==> src/rtl/dmem_ctrl_pkg.sv <==
// dmem_ctrl_pkg: shared state encoding and sizing for the byte-wide data memory controller
package dmem_ctrl_pkg;
  localparam int BEATS = 4;
  localparam int ADDR_W_DEF = 10;
  typedef enum logic [1:0] {IDLE, XFER, RTAIL, DONE} state_e;
endpackage

==> src/rtl/dmem_rr_arb2.sv <==
// dmem_rr_arb2: two-way round-robin arbiter, req[0] = pipeline, req[1] = loader
module dmem_rr_arb2 (
  input  logic       clk,
  input  logic       rst_n,
  input  logic [1:0] req,
  input  logic       upd,
  output logic [1:0] gnt
);
  logic r_ptr;
  // a lone requester always wins; on a tie r_ptr picks (0 = pipeline, 1 = loader)
  always_comb gnt = (req == 2'b11) ? (r_ptr ? 2'b10 : 2'b01) : req;
  // after a grant, favour the requester that was not just served
  always_ff @(posedge clk)
    if (!rst_n) r_ptr <= 1'b0;
    else if (upd && |gnt) r_ptr <= gnt[0];
endmodule

==> src/rtl/dmem_byte_ctrl.sv <==
// dmem_byte_ctrl: moves 32-bit big-endian words over a byte-wide memory for two requesters
module dmem_byte_ctrl
  import dmem_ctrl_pkg::*;
#(
  parameter int ADDR_W = ADDR_W_DEF
) (
  input  logic              clk,
  input  logic              rst_n,
  input  logic              p_req,
  input  logic              p_we,
  input  logic [31:0]       p_addr,
  input  logic [31:0]       p_wdata,
  output logic [31:0]       p_rdata,
  output logic              p_done,
  output logic              p_stall,
  input  logic              l_req,
  input  logic              l_we,
  input  logic [31:0]       l_addr,
  input  logic [31:0]       l_wdata,
  output logic [31:0]       l_rdata,
  output logic              l_done,
  output logic              m_en,
  output logic              m_we,
  output logic [ADDR_W-1:0] m_addr,
  output logic [7:0]        m_wdata,
  input  logic [7:0]        m_rdata,
  output logic              busy,
  output logic              gnt_id
);
  state_e            r_state;
  logic [1:0]        r_beat;
  logic              r_we;
  logic              r_own;
  logic [ADDR_W-1:0] r_addr;
  logic [31:0]       r_wdata;
  logic [23:0]       r_rbuf;
  logic [31:0]       r_p_rdata;
  logic [31:0]       r_l_rdata;
  logic              r_p_done;
  logic              r_l_done;
  logic [1:0]        w_gnt;
  logic              w_unused;

  dmem_rr_arb2 u_arb (
    .clk  (clk),
    .rst_n(rst_n),
    .req  ({l_req, p_req}),
    .upd  (r_state == IDLE),
    .gnt  (w_gnt)
  );

  // rst_n also masks the beat issued in the reset cycle so a cut write stops at once
  assign m_en     = (r_state == XFER) && rst_n;
  assign m_we     = m_en && r_we;
  assign m_addr   = r_addr;
  assign m_wdata  = r_wdata[31:24];
  assign busy     = (r_state != IDLE);
  assign gnt_id   = r_own;
  assign p_rdata  = r_p_rdata;
  assign l_rdata  = r_l_rdata;
  assign p_done   = r_p_done;
  assign l_done   = r_l_done;
  assign p_stall  = p_req && !r_p_done;
  assign w_unused = ^{p_addr[31:ADDR_W], l_addr[31:ADDR_W]};

  // transaction sequencer: latch the winner, stream 4 beats, collect read bytes, pulse done
  always_ff @(posedge clk) begin
    if (!rst_n) begin
      r_state   <= IDLE;
      r_beat    <= 2'd0;
      r_we      <= 1'b0;
      r_own     <= 1'b0;
      r_addr    <= '0;
      r_wdata   <= 32'h0;
      r_rbuf    <= 24'h0;
      r_p_rdata <= 32'h0;
      r_l_rdata <= 32'h0;
      r_p_done  <= 1'b0;
      r_l_done  <= 1'b0;
    end else begin
      r_p_done <= 1'b0;
      r_l_done <= 1'b0;
      case (r_state)
        IDLE: if (|w_gnt) begin
          r_state <= XFER;
          r_beat  <= 2'd0;
          r_own   <= w_gnt[1];
          r_we    <= w_gnt[1] ? l_we : p_we;
          r_addr  <= w_gnt[1] ? l_addr[ADDR_W-1:0] : p_addr[ADDR_W-1:0];
          r_wdata <= w_gnt[1] ? l_wdata : p_wdata;
        end
        XFER: begin
          r_beat  <= r_beat + 2'd1;
          r_addr  <= r_addr + ADDR_W'(1);
          r_wdata <= {r_wdata[23:0], 8'h0};
          if (r_beat != 2'd0) r_rbuf <= {r_rbuf[15:0], m_rdata};
          if (r_beat == 2'(BEATS - 1)) begin
            r_state  <= r_we ? DONE : RTAIL;
            r_p_done <= r_we && !r_own;
            r_l_done <= r_we && r_own;
          end
        end
        RTAIL: begin
          r_state  <= DONE;
          r_p_done <= !r_own;
          r_l_done <= r_own;
          if (r_own) r_l_rdata <= {r_rbuf, m_rdata};
          else r_p_rdata <= {r_rbuf, m_rdata};
        end
        default: r_state <= IDLE;
      endcase
    end
  end
endmodule
==> config.mk <==
export PLATFORM = ihp-sg13g2
export DESIGN_NAME = dmem_byte_ctrl
export DESIGN_NICKNAME = d
export VERILOG_FILES = /design/src/rtl/dmem_ctrl_pkg.sv /design/src/rtl/dmem_rr_arb2.sv /design/src/rtl/dmem_byte_ctrl.sv
export SDC_FILE = /design/constraint.sdc
export NUM_CORES = 1
export LEC_CHECK = 0
export BUFFER_PORTS_ARGS = -buffer_cell sg13g2_buf_2
export CAP_MARGIN = 30
export CORE_MARGIN = 24
export CORE_UTILIZATION = 45
export CTS_CLUSTER_SIZE = 7
export DETAILED_ROUTE_END_ITERATION = 10
export PLACE_DENSITY = 0.7
export SYNTH_ARGS = -nofsm -noshare
export SYNTH_HDL_FRONTEND = slang
export SYNTH_HIERARCHICAL = 1
export SYNTH_SLANG_ARGS = --single-unit
==> constraint.sdc <==
create_clock -name clk -period 2.27 [get_ports clk]
set_input_delay 0.1135 -clock clk [delete_from_list [all_inputs] [get_ports clk]]
set_output_delay 0.1135 -clock clk [all_outputs]
set_load 0.005 [all_outputs]
==> results of run 1 <==
## final cells by class
class                   instances  area, µm²
clock buffers                  49       1504
multi-input cells             507       4830
tie cells                     139       1009
inverters                       8      50.80
flip-flops and latches        139       6809
fillers                      1448      10360
clock inverters                11      59.88
repair buffers                288       2527
## layout by cell type, fill, tap and decap left out, drive strengths merged
master       count
mux2            40
o21ai           76
a22oi           31
nand2b           8
dfrbpq         139
tiehi          139
nor4             1
nor2b            3
inv             19
nand4            4
nand2          129
and4             1
nor3             8
a21o             2
nand3b           1
dlygate4sd3     11
nand3           38
a21oi          132
or2              3
and3             3
buf            326
nor2            18
and2             6
a221oi           3
## cells by family (layout without fill, tap and decap cells)
group / Yosys count / count (layout)
mux: 40 / 40
compound gates: 244 / 244
buf+inv: 89 / 356
flops: 139 / 139
simple gates: 223 / 223
other cells: 2 / 139
## routing by layer
| layer | part of all wire | vias to the layer above | GRT usage |
|---|---|---|---|
| Metal1 | - | 3325 | - |
| Metal2 | 0.56 | 2803 | 0.2136 |
| Metal3 | 0.43 | 107 | 0.1280 |
| Metal4 | 0.017 | 2 | 0.0001926 |
| Metal5 | 0.00014 | - | 0 |
## sequential cells by signal, indices dropped and copies added, names as in the netlist
signal / cells
r_rbuf: 24
m_addr: 10
u_arb/r_ptr: 1
gnt_id: 1
l_rdata: 32
p_done: 1
r_beat: 2
r_state: 2
r_wdata: 32
r_we: 1
l_done: 1
p_rdata: 32
## worst max-delay path, stage by stage, from the launching register on
cell and delay [ps]:
dfrbpq_1 190, nand2b_1 100, and2_1 150, buf_1 190, buf_1 180, buf_1 220
mux2_1 220, a22oi_1 80, a21oi_1 80
## where the power goes
part / total (W) / internal, W / switching, W
sequential: 0.00347 / 0.00343 / 0.0000441
clock: 0.00300 / 0.00210 / 0.000894
combinational: 0.000469 / 0.000204 / 0.000265
total: 0.00694 / 0.00573 / 0.00120
## metrics by stage
step | std cells | utilization | instance area (µm²)
6_report | 1141 | 0.6184 | 16790
3_3_place_gp | 1070 | 0.5542 | 15050
5_1_grt | 1141 | 0.6184 | 16790
2_1_floorplan | 874 | - | 13620
3_5_place_dp | 1070 | 0.5542 | 15050
4_1_cts | 1141 | 0.6184 | 16790
## how the worst max path moves through the flow
| stage | to | slack, ps | from | cells after the start |
|---|---|---|---|---|
| 2_1_floorplan | m_addr[8] | 1150 | u_arb/r_ptr | 10 |
| 3_3_place_gp | r_wdata[26] | 770 | u_arb/r_ptr | 8 |
| 3_5_place_dp | r_wdata[26] | 730 | u_arb/r_ptr | 8 |
| 4_1_cts | r_wdata[26] | 710 | u_arb/r_ptr | 8 |
| 5_1_grt | r_wdata[26] | 590 | u_arb/r_ptr | 8 |
| 6_report | r_wdata[26] | 730 | u_arb/r_ptr | 8 |
==> metrics.txt, run 1 <==
Worst Setup End Kind=flop; DP Worst Slack=approximately 730 ps; PortBufs=between 150 and 200; area leader, netlist=dfrbpq_1; Worst-Skew Late Latency=370 ps; WS Path Type=reg2reg; hold-critical path endpoint=r_wdata[5]; dominant synthesized flop cell=dfrbpq_1; wire length per cell=~25 µm; post-synth top area share=0.5394; min cycle time layout=~1500 ps; clock-pin slew on the worst setup and hold paths=around 30 ps; Congestion Overflow GR=0; routability cong.=between 0.5 and 0.6; die width=215.5 µm; well tap count=0; post-synthesis xor/xnor area fraction=0; max-slew violations=0; Max Cap Violations=0; final wirelength=between 20000 and 30000 µm; FF-to-FF path depth=8; register area share after synthesis=0.5394; global-route total usage across every layer=0.08309; hold depth=4; hold buffer count at cts=11; final setup margin=around 730 ps; worst hold start=l_wdata[5]; top-count cell post-synth=dfrbpq_1; mux cell area share after synthesis=0.05749; post-route setup TNS=0 ps; first-pass GRT wire length=43860 µm; Power Dens Cells=roughly 410 nW/µm²; Pwr Total=slightly below 0.007 W; Final period util=0.6777; Die Height=between 200 and 250 µm; setup violators final=0; RSZ-0062 raised after global routing=false; Yosys Warn Count=4; Via Count=a little over 6k; pins over their fanout limit=1; initial drt markers=between 300 and 400; number of antenna violations at the first check in global routing=0; clk_skew=around 17 ps; P_leak=between 700 and 800 nW; Commonest cells post-synth=139 x dfrbpq_1, 132 x a21oi_1, 128 x nand2_1, 76 x o21ai_1, 40 x mux2_1; clk root buf=buf_8; flop2flop setup slack=730 ps; Min-Delay Path Class=in2reg; post-synth cell types=32; simple-gate area share of the yosys netlist=0.1434; postcts setup bufs=0; Net count, final=roughly 1.3k; first drt pass iteration count=4; peak supply drop=approximately 6.2 mV; H-tree levels=5; ANT nets after route=0; total CTS buffers=just under 50; post-synthesis compound-gate area fraction=0.1816; Min Hold Slack=approximately 47 ps; headroom to the max-slew limit=0.8825; Data arrival, critical path=between 1500 and 2000 ps; Core ar.=roughly 27000 µm²; CP Data Required Time=2510 ps; Mapped Area=approximately 13000 µm²; DRC violations left=0; number of global-route vias before repair=approximately 6.5k; Die ar.=46440 µm²; fmax=about 650 MHz; largest fanout on the critical path=8; Synth Instances=between 700 and 800; clk sink count=~140; top-level I/O count=about 230; vias per cell=5.466; wire length on Metal2=roughly 16000 µm; CTS tree=done; ranking of synthesized cells by area=dfrbpq_1 54%, a21oi_1 9.5%, nand2_1 7.4%; Metal4 routed WL=about 500 µm; DP Wirelength=between 20000 and 25000 µm; Seq cells post-synth=139; largest net degree at the start of global routing=17; Metal3 WL=between 10000 and 15000 µm; failing checks=fanout limit; share of layout cells above drive strength 1=0.2130; main combinational cell family by area after synthesis=compound AO/OA/AOI/OAI gates; status=finished, violations left; # rows=43; FF-to-FF Start=u_arb/r_ptr; post-cts sizing count=0; CTS Buffer Depth=3; Avg Inst Size Synth=17.13 µm²; RR Endpoint=r_wdata[26]; Final Hold Fails=0; Ant. Diodes=0; pin slew with the least headroom to its limit=around 290 ps; Layout area overhead=33.00%; CP startpoint kind=flop; initial core utilization=0.4650
Note: power is estimated with default switching activity, not from simulation.
==> inputs of run 2 (changes only) <==
Settings changed: PLACE_DENSITY 0.7 to 0.73.
Clock period 2.27 ns to 1.4 ns, I/O delays scaled along.
==> run 2 against run 1 <==
  * The run still ends with fanout limit unresolved
  * Worst hold slack got worse by 33 ps
  * Sequential share of layout area decreased by 0.74 points
  * Final cell count increased by 1.7%
==> metrics.txt, run 2 (synthesis gave the netlist of run 1 again) <==
setup violators final=0; well tap count=0; Min-Delay Path Class=in2reg; die width=about 220 µm; commonest non-fill, non-tap cell in the layout=buf_2; post-route setup TNS=0 ps; status=finished, violations left; FF-to-FF Start=u_arb/r_ptr; CP startpoint kind=flop; DRC violations left=0; number of antenna violations at the first check in global routing=0; hold depth=4; FF-to-FF path depth=7; top-level I/O count=between 200 and 250; initial drt markers=~350; PortBufs=about 190; clock-pin slew on the worst setup and hold paths=roughly 30 ps; worst hold start=l_wdata[1]; share of layout cells above drive strength 1=0.2302; # rows=43; H-tree levels=5; DP Worst Slack=20.26 ps; Data arrival, critical path=1190 ps; first-pass GRT wire length=45500 µm; first drt pass iteration count=4; RR Endpoint=r_wdata[12]; RSZ-0062 raised after global routing=false; number of global-route vias before repair=roughly 6.7k; min cycle time layout=1264 ps; Power Dens Cells=660.7 nW/µm²; clk sink count=around 140; CP Cell Sequence=nand2b_2 -> buf_1 -> nor3_1 -> buf_2; Critical-path top delay cell=dfrbpq_1; failing checks=fanout limit; DP Wirelength=around 23000 µm; largest fanout on the critical path=8; postcts setup bufs=0; Congestion Overflow GR=0; WP buf/inv=2; slowest cell delay on critical path=approximately 240 ps; global-route total usage across every layer=0.08650; flop2flop setup slack=140 ps; CP delay by family, top=simple AND/OR/NAND/NOR gates; total CTS buffers=between 40 and 50; hold-critical path endpoint=r_wdata[1]; Max Cap Violations=0; most frequent cells in the layout=202 x buf_2, 139 x dfrbpq_1, 139 x tiehi; CTS tree=done; Core ar.=roughly 27000 µm²; final wirelength=29800 µm; Die ar.=between 40000 and 50000 µm²; ANT nets after route=0; clk_skew=between 10 and 15 ps; routability cong.=0.5663; CTS Buffer Depth=3; Net count, final=1293; Ant. Diodes=0; initial core utilization=0.4650; final setup margin=135.8 ps; largest net degree at the start of global routing=17; max-slew violations=0; Worst Setup End Kind=output port; Min Hold Slack=14.25 ps; WS Path Type=reg2out; Final period util=0.9030; pin slew with the least headroom to its limit=around 340 ps; Via Count=roughly 6.4k; headroom to the max-slew limit=0.8664; CP Data Required Time=between 1000 and 1500 ps; clk root buf=buf_8; wire length per cell=between 20 and 30 µm; pins over their fanout limit=1; P_leak=about 740 nW; Die Height=215.5 µm; vias per cell=5.495; Layout area overhead=35.47%; Worst-Skew Late Latency=approximately 370 ps; Final Hold Fails=0; peak supply drop=17.53 mV; fmax=between 700 and 800 MHz
-- run 2: worst max path at each step --
| stage | slack, ps | cells after the start | end | from |
|---|---|---|---|---|
| global route | 4 | 8 | r_wdata[12] | u_arb/r_ptr |
| finish | 140 | 4 | m_we | r_state[1] |
| global placement | 80 | 7 | r_wdata[29] | u_arb/r_ptr |
| detailed placement | 20 | 7 | r_wdata[30] | u_arb/r_ptr |
| floorplan | 280 | 10 | m_addr[8] | u_arb/r_ptr |
| CTS | 40 | 7 | r_wdata[12] | u_arb/r_ptr |
-- run 2: routing by layer --
layer	track usage	share of wire	wire [µm]	vias up
Metal1	-	-	-	3377
Metal2	0.2230	0.55	16250	2880
Metal3	0.1316	0.42	12520	117
Metal4	0.001637	0.034	1026	0
Metal5	0	0	0	-
-- run 2: area by class of cell --
cell class,count,area [µm²]
inverters,8,50.80
clock inverters,11,59.88
clock buffers,49,1504
repair buffers,307,2830
fillers,1398,10050
flip-flops and latches,139,6809
multi-input cells,507,4839
tie cells,139,1009
-- run 2: power by group --
group	switching (W)	total [W]	internal, W
logic	0.000443	0.000816	0.000373
registers	0.0000735	0.00563	0.00556
clock network	0.00144	0.00485	0.00341
-- run 2: through the flow --
step                std cells  power [W]  utilization  instance area (µm²)
floorplan                 874   0.006193            -                13620
global placement         1081   0.006424       0.5604                15220
detailed placement       1081   0.006442       0.5604                15220
CTS                      1159    0.01133       0.6290                17080
global route             1160    0.01163       0.6299                17100
finish                   1160    0.01130       0.6299                17100
-- run 2: worst reg2reg max path: stages (launching register included) --
cell,delay [ps]
dfrbpq_1,190
nand2b_1,90
and2_2,160
buf_4,150
buf_2,160
mux2_1,200
a22oi_1,90
a21oi_1,90
-- run 2: repair_timing --
action,CTS,global route
gates resized for setup,2,3
hold buffers,18,1
endpoints found under the setup margin,2,24
endpoints found under the hold margin,31,1
==> inputs of run 3 (changes only) <==
Settings changed: ABC_AREA from default to 1.
==> run 3 against run 2 <==
  * Worst hold slack better by 1.9 ps
  * Critical path depth up 2
  * Synthesized cell count is 3.1% lower
  * Final area up 1.7%
  * Largest power group unchanged
  * The flow still finishes with violations (fanout limit)
  * Sequential cell count unchanged
  * Setup slack better by 18 ps
  * Routed wire length down 1.7%
  * First-iteration DRC count down 1.2%
  * Sequential power grew 7.8%
  * Utilization up 4.5 points
  * Largest cell class unchanged
  * Combinational power up 72%
  * Global-route usage down 0.11 points
==> metrics.txt, run 3 <==
cell repeated most along the worst path=buf_2; RSZ-0062 raised after global routing=false; Min Hold Slack=between 15 and 20 ps; Core ar.=roughly 26000 µm²; share of layout cells above drive strength 1=0.2233; clk_skew=about 18 ps; min cycle time layout=around 1200 ps; total CTS buffers=49; CP Cell Sequence=inv_1 -> nor2_2 -> buf_2 -> nand2_1 -> nor2_1 -> buf_2; PortBufs=~190; number of global-route vias before repair=about 6.3k; largest net degree at the start of global routing=17; Final Util=0.6750; first-pass GRT wire length=between 40000 and 50000 µm; final wirelength=approximately 30000 µm; post-route setup TNS=0 ps; Worst-Skew Late Latency=between 300 and 400 ps; vias per cell=between 5 and 6; WS Path Type=reg2out; Synth Instances=between 700 and 800; post-synth top area share=0.5724; peak supply drop=slightly above 6 mV; H-tree levels=5; Data arrival, critical path=1180 ps; Final period util=0.8901; CP startpoint kind=flop; clock-pin slew on the worst setup and hold paths=around 20 ps; post-synth cell types=25; CP Data Required Time=roughly 1300 ps; DRC violations left=0; Worst Setup End Kind=output port; Net count, final=about 1.3k; pin slew with the least headroom to its limit=roughly 210 ps; Mapped Area=about 12000 µm²; top-count cell post-synth=a21oi_1; Via Count=6330; well tap count=0; Layout area overhead=46.13%; fmax=roughly 800 MHz; global-route total usage across every layer=0.08544; top-level I/O count=~230; register area share after synthesis=0.5724; Commonest cells post-synth=145 x a21oi_1, 139 x dfrbpq_1, 105 x o21ai_1, 90 x inv_1, 53 x nand2_1; CTS tree=done; Power Dens Cells=709.7 nW/µm²; Final Hold Fails=0; slowest cell delay on critical path=240 ps; DP Wirelength=21730 µm; Critical-path top delay cell=dfrbpq_1; clk sink count=139; Max Cap Violations=0; Yosys Warn Count=4; headroom to the max-slew limit=0.9158; Min-Delay Path Class=in2reg; Die Height=between 200 and 250 µm; clk root buf=buf_8; initial core utilization=0.4619; Congestion Overflow GR=0; first drt pass iteration count=4; dominant synthesized flop cell=dfrbpq_1; failing checks=fanout limit; Finished Layout Cells=1187; setup violators final=0; Die ar.=between 40000 and 50000 µm²; number of antenna violations at the first check in global routing=0; CTS Buffer Depth=3; ANT nets after route=0; Inst Count DP=about 1.1k; status=finished, violations left; most frequent cells in the layout=194 x buf_2, 144 x a21oi_1, 139 x dfrbpq_1, 139 x tiehi, 105 x o21ai_1; Seq cells post-synth=between 100 and 150; initial drt markers=~340; Ant. Diodes=0; Avg Inst Size Synth=~17 µm²; routability cong.=between 0.5 and 0.6; P_leak=approximately 650 nW; # rows=42; ranking of synthesized cells by area=dfrbpq_1 57%, a21oi_1 11%, o21ai_1 8.0%; max-slew violations=0; wire length per cell=~25 µm; commonest non-fill, non-tap cell in the layout=buf_2; largest fanout on the critical path=6; area leader, netlist=dfrbpq_1; die width=roughly 210 µm; pins over their fanout limit=1
[run 3: cell types whose count changed in the layout (fill, tap and decap cells not counted), moves of 4 or more]
| cell | before | now |
|---|---|---|
| nand3_1 | 38 | 10 |
| dlygate4sd3_1 | 19 | 52 |
| nand2_1 | 128 | 53 |
| nor2b_1 | 2 | 8 |
| nor2_1 | 15 | 10 |
| mux2_1 | 40 | 30 |
| a22oi_1 | 31 | 24 |
| inv_1 | 17 | 100 |
| a21oi_1 | 132 | 144 |
| buf_2 | 202 | 194 |
| o21ai_1 | 76 | 105 |
| and2_1 | 4 | 0 |
[run 3: cells by family (layout without fill, tap and decap cells)]
| family | after synthesis | in the layout | synth area share |
|---|---|---|---|
| other cells | 2 | 139 | 0.001220 |
| simple gates | 103 | 103 | 0.07138 |
| compound gates | 286 | 286 | 0.2264 |
| flops | 139 | 139 | 0.5724 |
| buf+inv | 154 | 490 | 0.08282 |
| mux | 30 | 30 | 0.04576 |
[run 3: metrics by stage]
step	cell area (µm²)	setup slack, ps	total power [W]
detailed placement	14910	87.14	0.007389
floorplan	12890	293.0	0.006808
global placement	14910	130.5	0.007358
global route	17390	15.92	0.01276
CTS	16980	55.10	0.01232
finish	17390	153.9	0.01234
[run 3: final cells by class]
type / count / area (µm²)
multi-input cells: 419 / 4097
clock buffers: 49 / 1504
clock inverters: 11 / 59.88
tie cells: 139 / 1009
flip-flops and latches: 139 / 6809
repair buffers: 338 / 3397
fillers: 1240 / 8372
inverters: 92 / 509.8
[run 3: worst paths after layout]
kind               startpoint     endpoint  slack [ps]  depth (start not counted)
setup / recovery   r_state[0]         m_we         150                          6
hold reg to reg   p_rdata[20]  p_rdata[20]         280                          2
setup reg to reg   r_state[1]  r_wdata[16]         160                          9
hold / removal    l_wdata[10]  r_wdata[10]          20                          4
[run 3: per-layer routing]
metal / wire [µm] / track usage / vias to the layer above / share of wire
Metal1: - / - / 3328 / -
Metal2: 15820 / 0.2214 / 2846 / 0.54
Metal3: 12300 / 0.1299 / 156 / 0.42
Metal4: 1172 / 0.0003928 / 0 / 0.040
Metal5: 0 / 0 / - / 0
[run 3: worst max-delay path: cells and delay by family, from the launching register on]
family / cells / cell delay [ps]
buffers and inverters: 3 / 300
flip-flops: 1 / 240
AND/OR/NAND/NOR: 3 / 260
[run 3: repair_timing]
item,4_1_cts,5_1_grt
endpoints found under the hold margin,39,14
endpoints found under the setup margin,0,10
hold buffers,31,21
gates resized for setup,0,5
setup buffers,0,6
[run 3: power by group]
group,switching (W),internal (W)
combinational,0.000760,0.000640
sequential,0.000166,0.00591
clock,0.00146,0.00341
total,0.00238,0.00995
